<file path="config.mk">
export PLATFORM = asap7
export DESIGN_NAME = alu_cmd_seq
export DESIGN_NICKNAME = d
export VERILOG_FILES = /design/src/rtl/alu_cmd_seq.sv
export SDC_FILE = /design/constraint.sdc
export NUM_CORES = 1
export LEC_CHECK = 0
export BUFFER_PORTS_ARGS = -buffer_cell BUFx2_ASAP7_75t_R
export CORE_MARGIN = 1
export CORE_UTILIZATION = 61
export CORNER = BC
export DETAILED_ROUTE_END_ITERATION = 10
export PLACE_DENSITY = 0.94
export SYNTH_ARGS = -nofsm -noshare
export SYNTH_HDL_FRONTEND = slang
export SYNTH_SLANG_ARGS = --single-unit
export TNS_END_PERCENT = 30
</file>
<file path="constraint.sdc">
# times in ps, capacitances in fF
create_clock -name clk -period 530 [get_ports clk]
set_clock_uncertainty 15 [all_clocks]
set_input_delay 79.5 -clock clk [delete_from_list [all_inputs] [get_ports clk]]
set_output_delay 79.5 -clock clk [all_outputs]
set_load 1 [all_outputs]
</file>
<file path="src/rtl/alu_cmd_seq.sv">
// Command sequencer for an external 4-bit ALU, with a 4x4-bit register file and a held response.
// Optional: define ALU_CMD_SEQ_PERF_EN to add the op_count handshake counter output.
module alu_cmd_seq #(
    parameter int unsigned ISSUE_WAIT = 1
) (
    input  logic       clk,
    input  logic       rst_n,
    // Both handshakes: a transfer happens on a rising edge where valid=1 and ready=1;
    // the sender holds its payload stable while valid=1 and ready=0.
    input  logic       cmd_valid,
    output logic       cmd_ready,
    input  logic [2:0] cmd_op,
    input  logic [1:0] cmd_rd,
    input  logic [1:0] cmd_ra,
    input  logic [1:0] cmd_rb,
    input  logic [3:0] cmd_imm,
    input  logic       cmd_use_imm,
    output logic [3:0] alu_a,
    output logic [3:0] alu_b,
    output logic [2:0] alu_opcode,
    input  logic [3:0] alu_results,
    input  logic       alu_zero,
    input  logic       alu_carry,
    output logic       rsp_valid,
    input  logic       rsp_ready,
    output logic [3:0] rsp_data,
    output logic       rsp_zero,
    output logic       rsp_carry,
    output logic [1:0] state_dbg  // 0 IDLE, 1 ISSUE, 2 CAPTURE, 3 RESP
`ifdef ALU_CMD_SEQ_PERF_EN
    ,
    output logic [7:0] op_count
`endif
);

    localparam logic [2:0] OP_LOAD   = 3'b111;
    localparam logic [3:0] WAIT_LAST = 4'(ISSUE_WAIT - 1);

    typedef enum logic [1:0] {
        IDLE    = 2'd0,
        ISSUE   = 2'd1,
        CAPTURE = 2'd2,
        RESP    = 2'd3
    } state_t;

    state_t     state, state_next;
    logic [3:0] wait_cnt;
    logic [3:0] regs [0:3];
    logic [1:0] lat_rd;
    logic [3:0] lat_imm;
    logic       lat_load;
    logic       accept;
    logic       rsp_hs;

    assign accept    = cmd_valid && (state == IDLE);
    assign rsp_hs    = rsp_ready && (state == RESP);
    assign cmd_ready = (state == IDLE);
    assign rsp_valid = (state == RESP);
    assign state_dbg = state;

    always_ff @(posedge clk or negedge rst_n) begin
        if (!rst_n) state <= IDLE;
        else        state <= state_next;
    end

    always_comb begin
        state_next = state;
        case (state)
            IDLE: begin
                if (cmd_valid) state_next = (cmd_op == OP_LOAD) ? CAPTURE : ISSUE;
            end
            ISSUE: begin
                if (wait_cnt == WAIT_LAST) state_next = CAPTURE;
            end
            CAPTURE: state_next = RESP;
            RESP: begin
                if (rsp_ready) state_next = IDLE;
            end
            default: state_next = IDLE;
        endcase
    end

    // Counts the cycles spent in ISSUE so the operands are held ISSUE_WAIT cycles.
    always_ff @(posedge clk or negedge rst_n) begin
        if (!rst_n)              wait_cnt <= '0;
        else if (accept)         wait_cnt <= '0;
        else if (state == ISSUE) wait_cnt <= wait_cnt + 4'd1;
    end

    // Sources are read at accept, so rd==ra/rb sees the old register value.
    always_ff @(posedge clk or negedge rst_n) begin
        if (!rst_n) begin
            alu_a      <= '0;
            alu_b      <= '0;
            alu_opcode <= '0;
            lat_rd     <= '0;
            lat_imm    <= '0;
            lat_load   <= 1'b0;
        end else if (accept) begin
            lat_rd   <= cmd_rd;
            lat_imm  <= cmd_imm;
            lat_load <= (cmd_op == OP_LOAD);
            if (cmd_op != OP_LOAD) begin
                alu_a      <= regs[cmd_ra];
                alu_b      <= cmd_use_imm ? cmd_imm : regs[cmd_rb];
                alu_opcode <= cmd_op;
            end
        end
    end

    always_ff @(posedge clk or negedge rst_n) begin
        if (!rst_n) begin
            for (int i = 0; i < 4; i++) regs[i] <= '0;
            rsp_data  <= '0;
            rsp_zero  <= 1'b0;
            rsp_carry <= 1'b0;
        end else if (state == CAPTURE) begin
            if (lat_load) begin
                regs[lat_rd] <= lat_imm;
                rsp_data     <= lat_imm;
                rsp_zero     <= (lat_imm == 4'd0);
                rsp_carry    <= 1'b0;
            end else begin
                regs[lat_rd] <= alu_results;
                rsp_data     <= alu_results;
                rsp_zero     <= alu_zero;
                rsp_carry    <= alu_carry;
            end
        end
    end

`ifdef ALU_CMD_SEQ_PERF_EN
    always_ff @(posedge clk or negedge rst_n) begin
        if (!rst_n)      op_count <= '0;
        else if (rsp_hs) op_count <= op_count + 8'd1;
    end
`else
    logic unused_hs;
    assign unused_hs = rsp_hs;
`endif

endmodule

</file>
# ---- After elaboration in Yosys (flattened, before gate mapping)
# Cells that the tools add are included.
dict set report classes {
  addsub 1
  n_lt_le_gt_ge 4
  eq_ne 8
  muxes 22
  bitwise 3
  reduce_logical 8
}
# operator n
set op_table {}
lappend op_table {{two-way mux 4 bit} 9}
lappend op_table {{bitwise mux 16 bit} 2}
lappend op_table {{binary-select mux 4 bit (select 2 bit)} 2}
lappend op_table {{two-way mux 16 bit} 1}
lappend op_table {{>= comparator 3 bit (second input constant)} 3}
lappend op_table {{inverter 2 -> 3 bit} 3}
lappend op_table {{demux 4 bit (select 2 bit)} 1}
lappend op_table {{zero test 4 bit} 2}
lappend op_table {{two-way mux 2 bit} 4}
lappend op_table {{one-hot mux 2 bit (4 select lines)} 1}
lappend op_table {{adder 4 x 1 -> 4 bit (second input constant)} 1}
lappend op_table {{== test 2 bit (second input constant)} 2}
lappend op_table {{inequality test 2 bit (second input constant)} 2}
lappend op_table {{== test 3 bit (second input constant)} 1}
lappend op_table {{< comparator 3 x 1 -> 1 bit (second input constant)} 1}
lappend op_table {{inequality test 3 bit (second input constant)} 1}
lappend op_table {{AND reduction 3 bit} 1}
lappend op_table {{== test 2 x 1 -> 1 bit (second input constant)} 1}
lappend op_table {{logical AND 1 bit} 2}
lappend op_table {{zero test 2 bit} 1}
lappend op_table {{two-way mux 1 bit} 2}
lappend op_table {{inequality test 2 x 1 -> 1 bit (second input constant)} 1}
lappend op_table {{AND reduction 2 bit} 1}
lappend op_table {{nonzero test 2 bit} 1}
dict set report totals {
  regBits 46
  in_bits 24
  output_inout_bits 21
  elab_cells 61
}

# ---- Logic depth before layout (Yosys ltp)
# Gate-level depths: netlist of run 1.
dict set report depth {
  ltp_word 7
  depth_mapped 6
}

# ---- Least setup slack after synthesis of run 1
# Ideal clock, no wire load.
dict set report synth_timing {
  kind {input-to-reg}
  startpoint {in cmd_rb[1]}
  endpoint {reg alu_b[2]}
  arrival_ps 190.8
  required_time_ps 509.1
  setup_slack_ps 318.3
  cell_stages 6
  n_path_buf 2
  path_cell_list {BUFx6f BUFx3 NAND2x1 OA211x2 OR4x1 OA211x2}
}
dict set report synth_via {
  elab_chain_len 5
}
# element line_no
set synth_lines {}
lappend synth_lines {{start, declared} 15} ;# input logic [1:0] cmd_rb,
lappend synth_lines {{inverter 2 -> 3 bit (not written as such)} 105} ;# alu_b <= cmd_use_imm ? cmd_imm : regs[cmd_rb];
lappend synth_lines {{binary-select mux 4 bit (select 2 bit)} 105}
lappend synth_lines {{two-way mux 4 bit (not written as such) (2 in series)} 105}
lappend synth_lines {{two-way mux 4 bit} 105}
lappend synth_lines {{end signal, assigned} 105}
lappend synth_lines {{end, declared} 19} ;# output logic [3:0] alu_b,
# No other way between the ends. The select of a mux whose other input is x is not followed.
# A chain may end at the register's enable or synchronous reset.

# ---- Final worst setup path of run 1
dict set report layout_timing {
  startpoint {reg state[1] (netlist: state_dbg[1])}
  endpoint {out state_dbg[1]}
}
# element line_no
set layout_rtl {}
lappend layout_rtl {{start, declared} 46} ;# state_t state, state_next;
lappend layout_rtl {{start signal, assigned} 63} ;# else state <= state_next;
lappend layout_rtl {{end, declared} 29} ;# output logic [1:0] state_dbg
# No word-level cell between the ends.

==> impl_metrics.csv, run 1 <==
group,metric,value,unit
route,drtIter0Drc,34,
worst_hold_path,hold-path-endpoint,"wait_cnt[0]$_DFFE_PN0P_",
sta,rsz0062_at_grt,"false",
clocking,cts.reportedPaths.clkPinSlew,30,ps
sta,period_share,54.6,%
clocking,clk_path_buf_depth,2,
placed_design,dp_slack,289,ps
placed_design,port-buffer-count,44,
setup_path,path_class,"reg2out",
die,io_pins,45,
final_layout,antenna_cells,0,
synthesis,synth.distinct_cells,26,
sta,finalSetupViolations,0,
sta,slew_headroom,54.0,%
synthesis,yosysMostFrequentCell,"DFFASRHQNx1",
route,ant_nets,0,
synthesis,yosys-top-cells-count,"DFFASRHQNx1 (46), INVx1 (36), NAND2x1 (31)",
setup_path,cp-end-kind,"output port",
clocking,cts_resized,0,
clocking,cts_made_buffers,5,
sta,timing_hold_violations_final,0,
synthesis,yosys.area.top_type,"DFFASRHQNx1",
pwr,ir_drop,3.21,mV
setup_path,cp.required,436,ps
final_layout,stdcell_count,391,
route,drt_pre_antenna_iters,4,
setup_path,cp_slowest_cell,"DFFASRHQNx1",
placed_design,gp_congestion,0.552,
setup_path,reg2reg_to,"regs[12]$_DFFE_PN0P_",
clocking,cts_tree,"done",
setup_path,cp_cell_sequence,"INVx1, BUFx2",
grt,overflow,0,
placed_design,placed_cells,383,
final_layout,final_layout_size_suffix_gt1_share,32.8,%
clocking,cts-root-buf,"BUFx2",
sta,setup_ws,240,ps
sta,fin_crit,290,ps
setup_path,crit_fanout,12,
pwr,powerDensity,16000,nW/µm²
setup_path,critPathMaxStageDelay,78,ps
die,coreArea,57.6,µm²
sta,fmax,3450,MHz
grt,grt_max_degree,47,
setup_path,cp-start-kind,"flip-flop",
synthesis,yosys_warnings,1,
clocking,htreeDepth,2,
pwr,p_leak,18.8,nW
grt,grt_pass1_vias,2436,
worst_hold_path,hold-path-cell-count,1,
clocking,postCtsSetupRepairBufs,0,
clocking,cts_sinks,46,
route,wl_per_cell,1.70,µm
die,dieArea,93.6,µm²
setup_path,reg2regPathDepth,4,
sta,slew_violations,0,
worst_hold_path,hp-start,"wait_cnt[0]$_DFFE_PN0P_",
setup_path,crit_arrival,195,ps
grt,grt_pass1_wl,1080,µm
sta,tightest_slew,147,ps
pwr,power,0.672,mW
synthesis,ys_ff_latch,46,
final_layout,final_nets,358,
sta,tns,0,ps
synthesis,synth.avg_cell_area,0.142,µm²
route,totalWireLength,666,µm
final_layout,fillers,300,
synthesis,syn_inst,253,
synthesis,synthArstFlopShare,100,%
status,outcome,"completed",
die,die_h,9.68,µm
route,via_per_inst,6.64,
final_layout,syn_to_final_growth,16.6,%
sta,whs,27.4,ps
synthesis,ys_seq_area_share,48.5,%
die,start_util,62.4,%
setup_path,r2r-start,"state_dbg[1]$_DFFE_PN0P_",
die,row_count,28,
synthesis,synth.top_cell.area_share,48.5,%
worst_hold_path,hp-class,"reg2reg",
synthesis,synthFlopType,"DFFASRHQNx1",
flow_run,drv_cap,0,
route,route.detailed.drc,0,
route,vias,2595,
grt,gr-usage-all-layers,9.32,%
clocking,worstSkewPairLatency,41,ps
die,die_w,9.68,µm
clocking,postCtsHoldBufs,0,
placed_design,dpl.hpwl,520,µm
setup_path,r2r_slack,295,ps
synthesis,synth_area_leaders,"DFFASRHQNx1 (49%), OA21x2 (7.7%), NAND2x1 (7.5%), OA211x2 (6.8%), AO21x1 (5.4%)",
synthesis,syn-cell-area,35.9,µm²
worst max path at each step:
stage               cells past startpoint              endpoint                startpoint  slack, ps
CTS                                     2          state_dbg[1]  state_dbg[1]$_DFFE_PN0P_        242
global route                            2          state_dbg[1]  state_dbg[1]$_DFFE_PN0P_        234
finish                                  2          state_dbg[1]  state_dbg[1]$_DFFE_PN0P_        240
floorplan                               6  alu_b[2]$_DFFE_PN0P_                 cmd_rb[1]        318
global placement                        2          state_dbg[1]  state_dbg[1]$_DFFE_PN0P_        293
detailed placement                      2          state_dbg[1]  state_dbg[1]$_DFFE_PN0P_        289
worst max-delay path, delay by kind of cell, from the launching register on:
kind / cells / cell delay, ps
buffers and inverters: 2 / 74
DFF: 1 / 78
flip-flops by register name, indices dropped and copies added (netlist names):
name        cells
state_dbg       2
alu_opcode      3
regs           16
rsp_carry       1
wait_cnt        4
rsp_zero        1
rsp_data        4
lat_load        1
lat_rd          2
lat_imm         4
alu_b           4
alu_a           4
power breakdown:
part / switching, mW / internal, mW / total, mW / leakage (nW)
Combinational: 0.145 / 0.172 / 0.317 / 13.0
Sequential: 0.0647 / 0.229 / 0.294 / 5.46
Clock: 0.0430 / 0.0177 / 0.0606 / 0.375
logic make-up after synthesis:
family,synth area share [%]
XOR/XNOR,0.446
buffers and inverters,8.56
other,0.122
AND/OR/NAND/NOR,20.2
flip-flops,48.5
AO/OA/AOI/OAI,22.1
layout make-up:
| class | count | area, µm² | area share (%) |
|---|---|---|---|
| Sequential cell | 46 | 17.4 | 41.6 |
| Multi-Input combinational cell | 154 | 15.4 | 36.7 |
| Timing Repair Buffer | 44 | 3.21 | 7.65 |
| Tie cell | 46 | 2.01 | 4.80 |
| Inverter | 37 | 1.63 | 3.90 |
| Tap cell | 56 | 1.63 | 3.90 |
| Clock buffer | 6 | 0.437 | 1.04 |
| Clock inverter | 2 | 0.160 | 0.383 |
metal layers:
metal,GRT usage [%],up-vias,routed length [µm]
M3,20.0,195,348
M5,3.10,0,29
M1,-,969,-
M7,0,-,0
M2,19.3,1397,216
M6,0,0,0
M4,2.93,34,72
cell usage in the layout (no fill, tap or decap), types with 11 or more instances in the layout:
master	netlist	layout
BUFx2	11	50
DFFASRHQNx1	46	46
TIEHIx1	1	46
INVx1	36	36
NAND2x1	31	31
OA21x2	27	27
AO21x1	22	22
OA211x2	21	21
OR4x1	12	12
NOR2x1	11	11
metrics by stage:
stage	area [µm²]	utilization, %
2_1_floorplan	37.9	-
4_1_cts	41.9	72.8
3_3_place_gp	41.3	71.8
5_1_grt	41.9	72.8
6_report	41.9	72.8
3_5_place_dp	41.3	71.8
(Power assumes the default switching activity.)
==> run 2, diff against run 1 <==
- CORE_UTILIZATION: 61 -> 51
- PLACE_DENSITY: 0.94 -> 0.85
- clock period: 530 -> 240 ps (I/O delays scaled with it)
==> run 2 against run 1 <==
Sequential share of layout area decreased by 1.6 points. Clock power increased by 130%. First-iteration DRC count grew to 3.2 times the previous value. Critical path type unchanged. Critical endpoint is now cmd_ready. Largest cell class unchanged. Highest routed layer unchanged.
==> impl_metrics.csv, run 2 (synthesized netlist as in run 1, its figures left out) <==
group,metric,value,unit
clocking,cts_resized,0,
die,coreArea,67.4,µm²
clocking,clk_path_buf_depth,2,
placed_design,port-buffer-count,44,
setup_path,crit_fanout,11,
final_layout,regMostFlops,"regs",
route,vias,2608,
final_layout,final_common_cell,"BUFx2",
clocking,cts.reportedPaths.clkPinSlew,34,ps
route,route.m4.wl,71,µm
die,die_h,10.4,µm
sta,tightest_slew,144,ps
sta,finalSetupViolations,0,
worst_hold_path,hold-path-endpoint,"alu_opcode[2]$_DFFE_PN0P_",
setup_path,reg2regPathDepth,5,
setup_path,r2r-start,"state_dbg[0]$_DFFE_PN0P_",
sta,period_share,85.7,%
worst_hold_path,hp-class,"in2reg",
grt,grt_max_degree,47,
grt,grt_pass1_vias,2359,
status,outcome,"completed",
final_layout,final_nets,378,
route,drt_pre_antenna_iters,4,
die,io_pins,45,
pwr,power,1.51,mW
worst_hold_path,hold-path-cell-count,3,
sta,tns,0,ps
setup_path,crit_start,"state_dbg[1]$_DFFE_PN0P_",
route,totalWireLength,692,µm
clocking,worstSkewPairLatency,42,ps
route,drt-m2-wl,257,µm
final_layout,final_layout_size_suffix_gt1_share,36.6,%
placed_design,gp_congestion,0.556,
setup_path,cp-end-kind,"output port",
pwr,p_leak,19.7,nW
setup_path,crit_arrival,155,ps
route,via_per_inst,6.28,
sta,setup_ws,34.2,ps
route,route.detailed.drc,0,
die,dieArea,108,µm²
placed_design,dp_slack,55.8,ps
grt,grt_pass1_wl,1090,µm
final_layout,layout_common_cells,"BUFx2 (66), DFFASRHQNx1 (46), TIEHIx1 (46)",
clocking,cts-root-buf,"BUFx2",
final_layout,antenna_cells,0,
clocking,postCtsHoldBufs,10,
final_layout,syn_to_final_growth,21.1,%
route,drtIter0Drc,108,
clocking,postCtsSetupRepairBufs,0,
pwr,powerDensity,34600,nW/µm²
sta,rsz0062_at_grt,"false",
clocking,cts_tree,"done",
final_layout,largest_reg_flops,16,
setup_path,reg2reg_to,"regs[8]$_DFFE_PN0P_",
route,dr_wl_m3,336,µm
die,die_w,10.4,µm
sta,slew_violations,0,
setup_path,cp-start-kind,"flip-flop",
setup_path,cp.required,189,ps
clocking,cts_made_buffers,5,
sta,slew_headroom,55.1,%
worst_hold_path,hp-start,"cmd_op[2]",
placed_design,dpl.hpwl,520,µm
die,row_count,30,
setup_path,critPathMaxStageDelay,47,ps
clocking,htreeDepth,2,
final_layout,fin_util,64.6,%
route,wl_per_cell,1.67,µm
grt,gr-usage-all-layers,7.80,%
sta,fmax,4860,MHz
pwr,ir_drop,7.95,mV
die,start_util,53.4,%
route,ant_nets,0,
sta,fin_crit,206,ps
setup_path,path_class,"reg2out",
clocking,cts_sinks,46,
setup_path,cp_cell_sequence,"BUFx3, NAND2x1, INVx1, BUFx2",
grt,overflow,0,
setup_path,r2r_slack,47,ps
setup_path,cp_slowest_cell,"DFFASRHQNx1",
flow_run,drv_cap,0,
sta,timing_hold_violations_final,0,
-- run 2: cell count changes in the layout (fill, tap and decap cells not counted) --
| cell | before | now |
|---|---|---|
| INVx4 | 1 | 0 |
| BUFx2 | 50 | 66 |
| INVx3 | 1 | 2 |
| BUFx3 | 0 | 3 |
| INVx5 | 0 | 1 |
-- run 2: report_power, final --
group | internal [mW] | switching, mW
Clock | 0.0373 | 0.0996
Sequential | 0.507 | 0.116
Combinational | 0.394 | 0.354
-- run 2: worst max path at each step --
stage                            end  slack [ps]  cells past startpoint
2_1_floorplan  lat_rd[0]$_DFFE_PN0P_          55                      5
3_3_place_gp     regs[9]$_DFFE_PN0P_          57                      5
3_5_place_dp     regs[8]$_DFFE_PN0P_          56                      5
4_1_cts                    cmd_ready          35                      4
5_1_grt                    cmd_ready          30                      4
6_report                   cmd_ready          34                      4
-- run 2: metal layers --
metal	track usage, %	share of wire [%]	vias to the layer above
M6	0	0	0
M2	17.8	37	1389
M7	0	0	-
M1	-	-	1009
M4	2.96	10	30
M5	2.81	3.9	0
M3	14.8	49	180
-- run 2: critical path, delay by kind of cell, from the launching register on --
family | cells | cell delay [ps]
simple gates | 1 | 14
buf+inv | 3 | 52
flops | 1 | 47
-- run 2: per-stage QoR --
step	hold slack [ps]	instance area, µm²	std cells
floorplan	4.10	37.9	298
global placement	27.7	41.7	390
detailed placement	29.0	41.7	390
CTS	0.300	43.0	408
global route	0.301	43.5	415
finish	2.43	43.5	415
-- run 2: area by class of cell --
class | instances | area, µm²
Clock inverter | 3 | 0.248
Clock buffer | 5 | 0.365
Multi-Input combinational cell | 154 | 15.4
Inverter | 37 | 1.63
Tap cell | 60 | 1.75
Tie cell | 46 | 2.01
Fill cell | 337 | 23.8
Timing Repair Buffer | 64 | 4.71
Sequential cell | 46 | 17.4
==> run 3, diff against run 2 <==
- CORE_UTILIZATION: 51 -> 57
- CTS_CLUSTER_SIZE: default -> 14
- PLACE_DENSITY: 0.85 -> 0.89
- clock period: 240 -> 230 ps (I/O delays scaled with it)
==> run 3 against run 2 <==
Via count increased by 3.7%. Sequential cell count unchanged. Cell count unchanged. Register-to-register slack got worse by 15 ps. Setup slack got worse by 17 ps. Design area increased by 0.30%. Critical endpoint unchanged. Critical path type unchanged. Largest cell class unchanged.
==> impl_metrics.csv, run 3 (synthesized netlist as in run 1, its figures left out) <==
group,metric,value,unit
worst_hold_path,hp-class,"in2reg",
route,drt_pre_antenna_iters,3,
placed_design,gp_congestion,0.568,
route,wl_per_cell,1.68,µm
clocking,clk_path_buf_depth,2,
sta,tightest_slew,164,ps
pwr,power,1.58,mW
placed_design,dpl_cell_area,41.7,µm²
sta,fmax,4710,MHz
setup_path,cp.required,181,ps
setup_path,cp-end-kind,"output port",
final_layout,final_layout_size_suffix_gt1_share,37.0,%
final_layout,layout_common_cells,"BUFx2 (69), DFFASRHQNx1 (46), TIEHIx1 (46)",
die,row_count,29,
setup_path,path_class,"reg2out",
die,io_pins,45,
route,dr_wl_m3,351,µm
grt,grt_max_degree,47,
die,dieArea,98.8,µm²
route,route.detailed.drc,0,
clocking,cts-root-buf,"BUFx2",
clocking,cts.reportedPaths.clkPinSlew,32,ps
setup_path,critPathMaxStageDelay,70,ps
route,drtIter0Drc,79,
final_layout,syn_to_final_growth,21.5,%
route,drt-m2-wl,239,µm
setup_path,cp.buffers_inverters,2,
grt,grt_pass1_wl,1150,µm
setup_path,crit_arrival,163,ps
die,die_h,9.94,µm
clocking,postCtsHoldBufs,11,
sta,fin_crit,212,ps
setup_path,crit_family,"flip-flops",
clocking,cts_made_buffers,5,
clocking,worstSkewPairLatency,42,ps
die,start_util,58.2,%
sta,timing_hold_violations_final,0,
sta,tns,0,ps
pwr,p_leak,19.9,nW
route,via_per_inst,6.52,
route,route.m4.wl,77,µm
final_layout,final_common_cell,"BUFx2",
die,die_w,9.94,µm
final_layout,antenna_cells,0,
flow_run,drv_cap,0,
route,ant_nets,0,
final_layout,largest_reg_flops,16,
placed_design,dpl.hpwl,508,µm
clocking,cts_resized,0,
final_layout,regMostFlops,"regs",
clocking,postCtsSetupRepairBufs,0,
status,outcome,"completed",
placed_design,port-buffer-count,44,
sta,rsz0062_at_grt,"false",
final_layout,fillers,302,
grt,gr-usage-all-layers,8.97,%
setup_path,cp_cell_sequence,"NAND2x1, INVx1, BUFx2",
clocking,htreeDepth,2,
sta,slew_violations,0,
die,coreArea,61.7,µm²
route,vias,2704,
setup_path,cp_slowest_cell,"DFFASRHQNx1",
pwr,ir_drop,6.93,mV
grt,overflow,0,
setup_path,crit_fanout,6,
setup_path,cp-start-kind,"flip-flop",
sta,slew_headroom,48.7,%
pwr,powerDensity,36100,nW/µm²
route,totalWireLength,696,µm
final_layout,final_nets,380,
final_layout,final_cell_area,43.7,µm²
sta,finalSetupViolations,0,
sta,period_share,92.4,%
grt,grt_pass1_vias,2480,
clocking,cts_tree,"done",
clocking,cts_sinks,46,
==> run 3: cell types whose count changed in the layout (fill, tap and decap cells not counted), sizes merged <==
| cell | before | now |
|---|---|---|
| BUF | 69 | 72 |
| INV | 40 | 39 |
==> run 3: final cells by class <==
type                       instances  area (µm²)  share of cell area (%)
sequential                        46        17.4                    39.9
multi-input combinational        154        15.4                    35.2
timing repair buffer              66        4.91                    11.3
tie                               46        2.01                    4.61
tap                               58        1.69                    3.87
inverter                          37        1.63                    3.74
clock buffer                       6       0.437                    1.00
clock inverter                     2       0.160                   0.367
==> run 3: worst min-delay path, stage by stage <==
cell and delay, ps:
BUFx2 10, BUFx2 13, OA22x2 16
==> run 3: worst paths after layout <==
kind	slack (ps)	cells after the start	endpoint	startpoint
max	18	3	cmd_ready	state_dbg[0]$_DFFE_PN0P_
max in group asynchronous	151	2	alu_b[1]$_DFFE_PN0P_	rst_n
min in group asynchronous	8	2	wait_cnt[2]$_DFFE_PN0P_	rst_n
min reg2reg	29	1	wait_cnt[0]$_DFFE_PN0P_	wait_cnt[0]$_DFFE_PN0P_
min	3	3	alu_opcode[1]$_DFFE_PN0P_	cmd_op[1]
max reg2reg	32	4	regs[1]$_DFFE_PN0P_	state_dbg[0]$_DFFE_PN0P_
==> run 3: metal layers <==
layer / share of wire [%] / vias up / global-route usage [%]
M2: 34 / 1455 / 20.2
M3: 50 / 205 / 17.9
M6: 0 / 0 / 0
M1: - / 1013 / -
M7: 0 / - / 0
M4: 11 / 31 / 2.81
M5: 4.0 / 0 / 3.11
==> run 3: metrics by stage <==
step           cells  setup WS (ps)  utilization [%]  hold slack [ps]
2_1_floorplan    298           45.0                -             2.60
3_3_place_gp     388           36.5             67.5             28.2
3_5_place_dp     388           35.2             67.5             28.7
4_1_cts          407           16.5             69.8           0.0175
5_1_grt          415           11.2             70.7            0.510
6_report         415           17.6             70.7             3.39
==> run 3: report_power, final <==
part | switching (mW) | leakage, nW | total, mW | internal, mW
Combinational | 0.361 | 14.1 | 0.774 | 0.413
Sequential | 0.132 | 5.46 | 0.661 | 0.529
Clock | 0.0994 | 0.375 | 0.140 | 0.0407
Total | 0.593 | 19.9 | 1.58 | 0.982
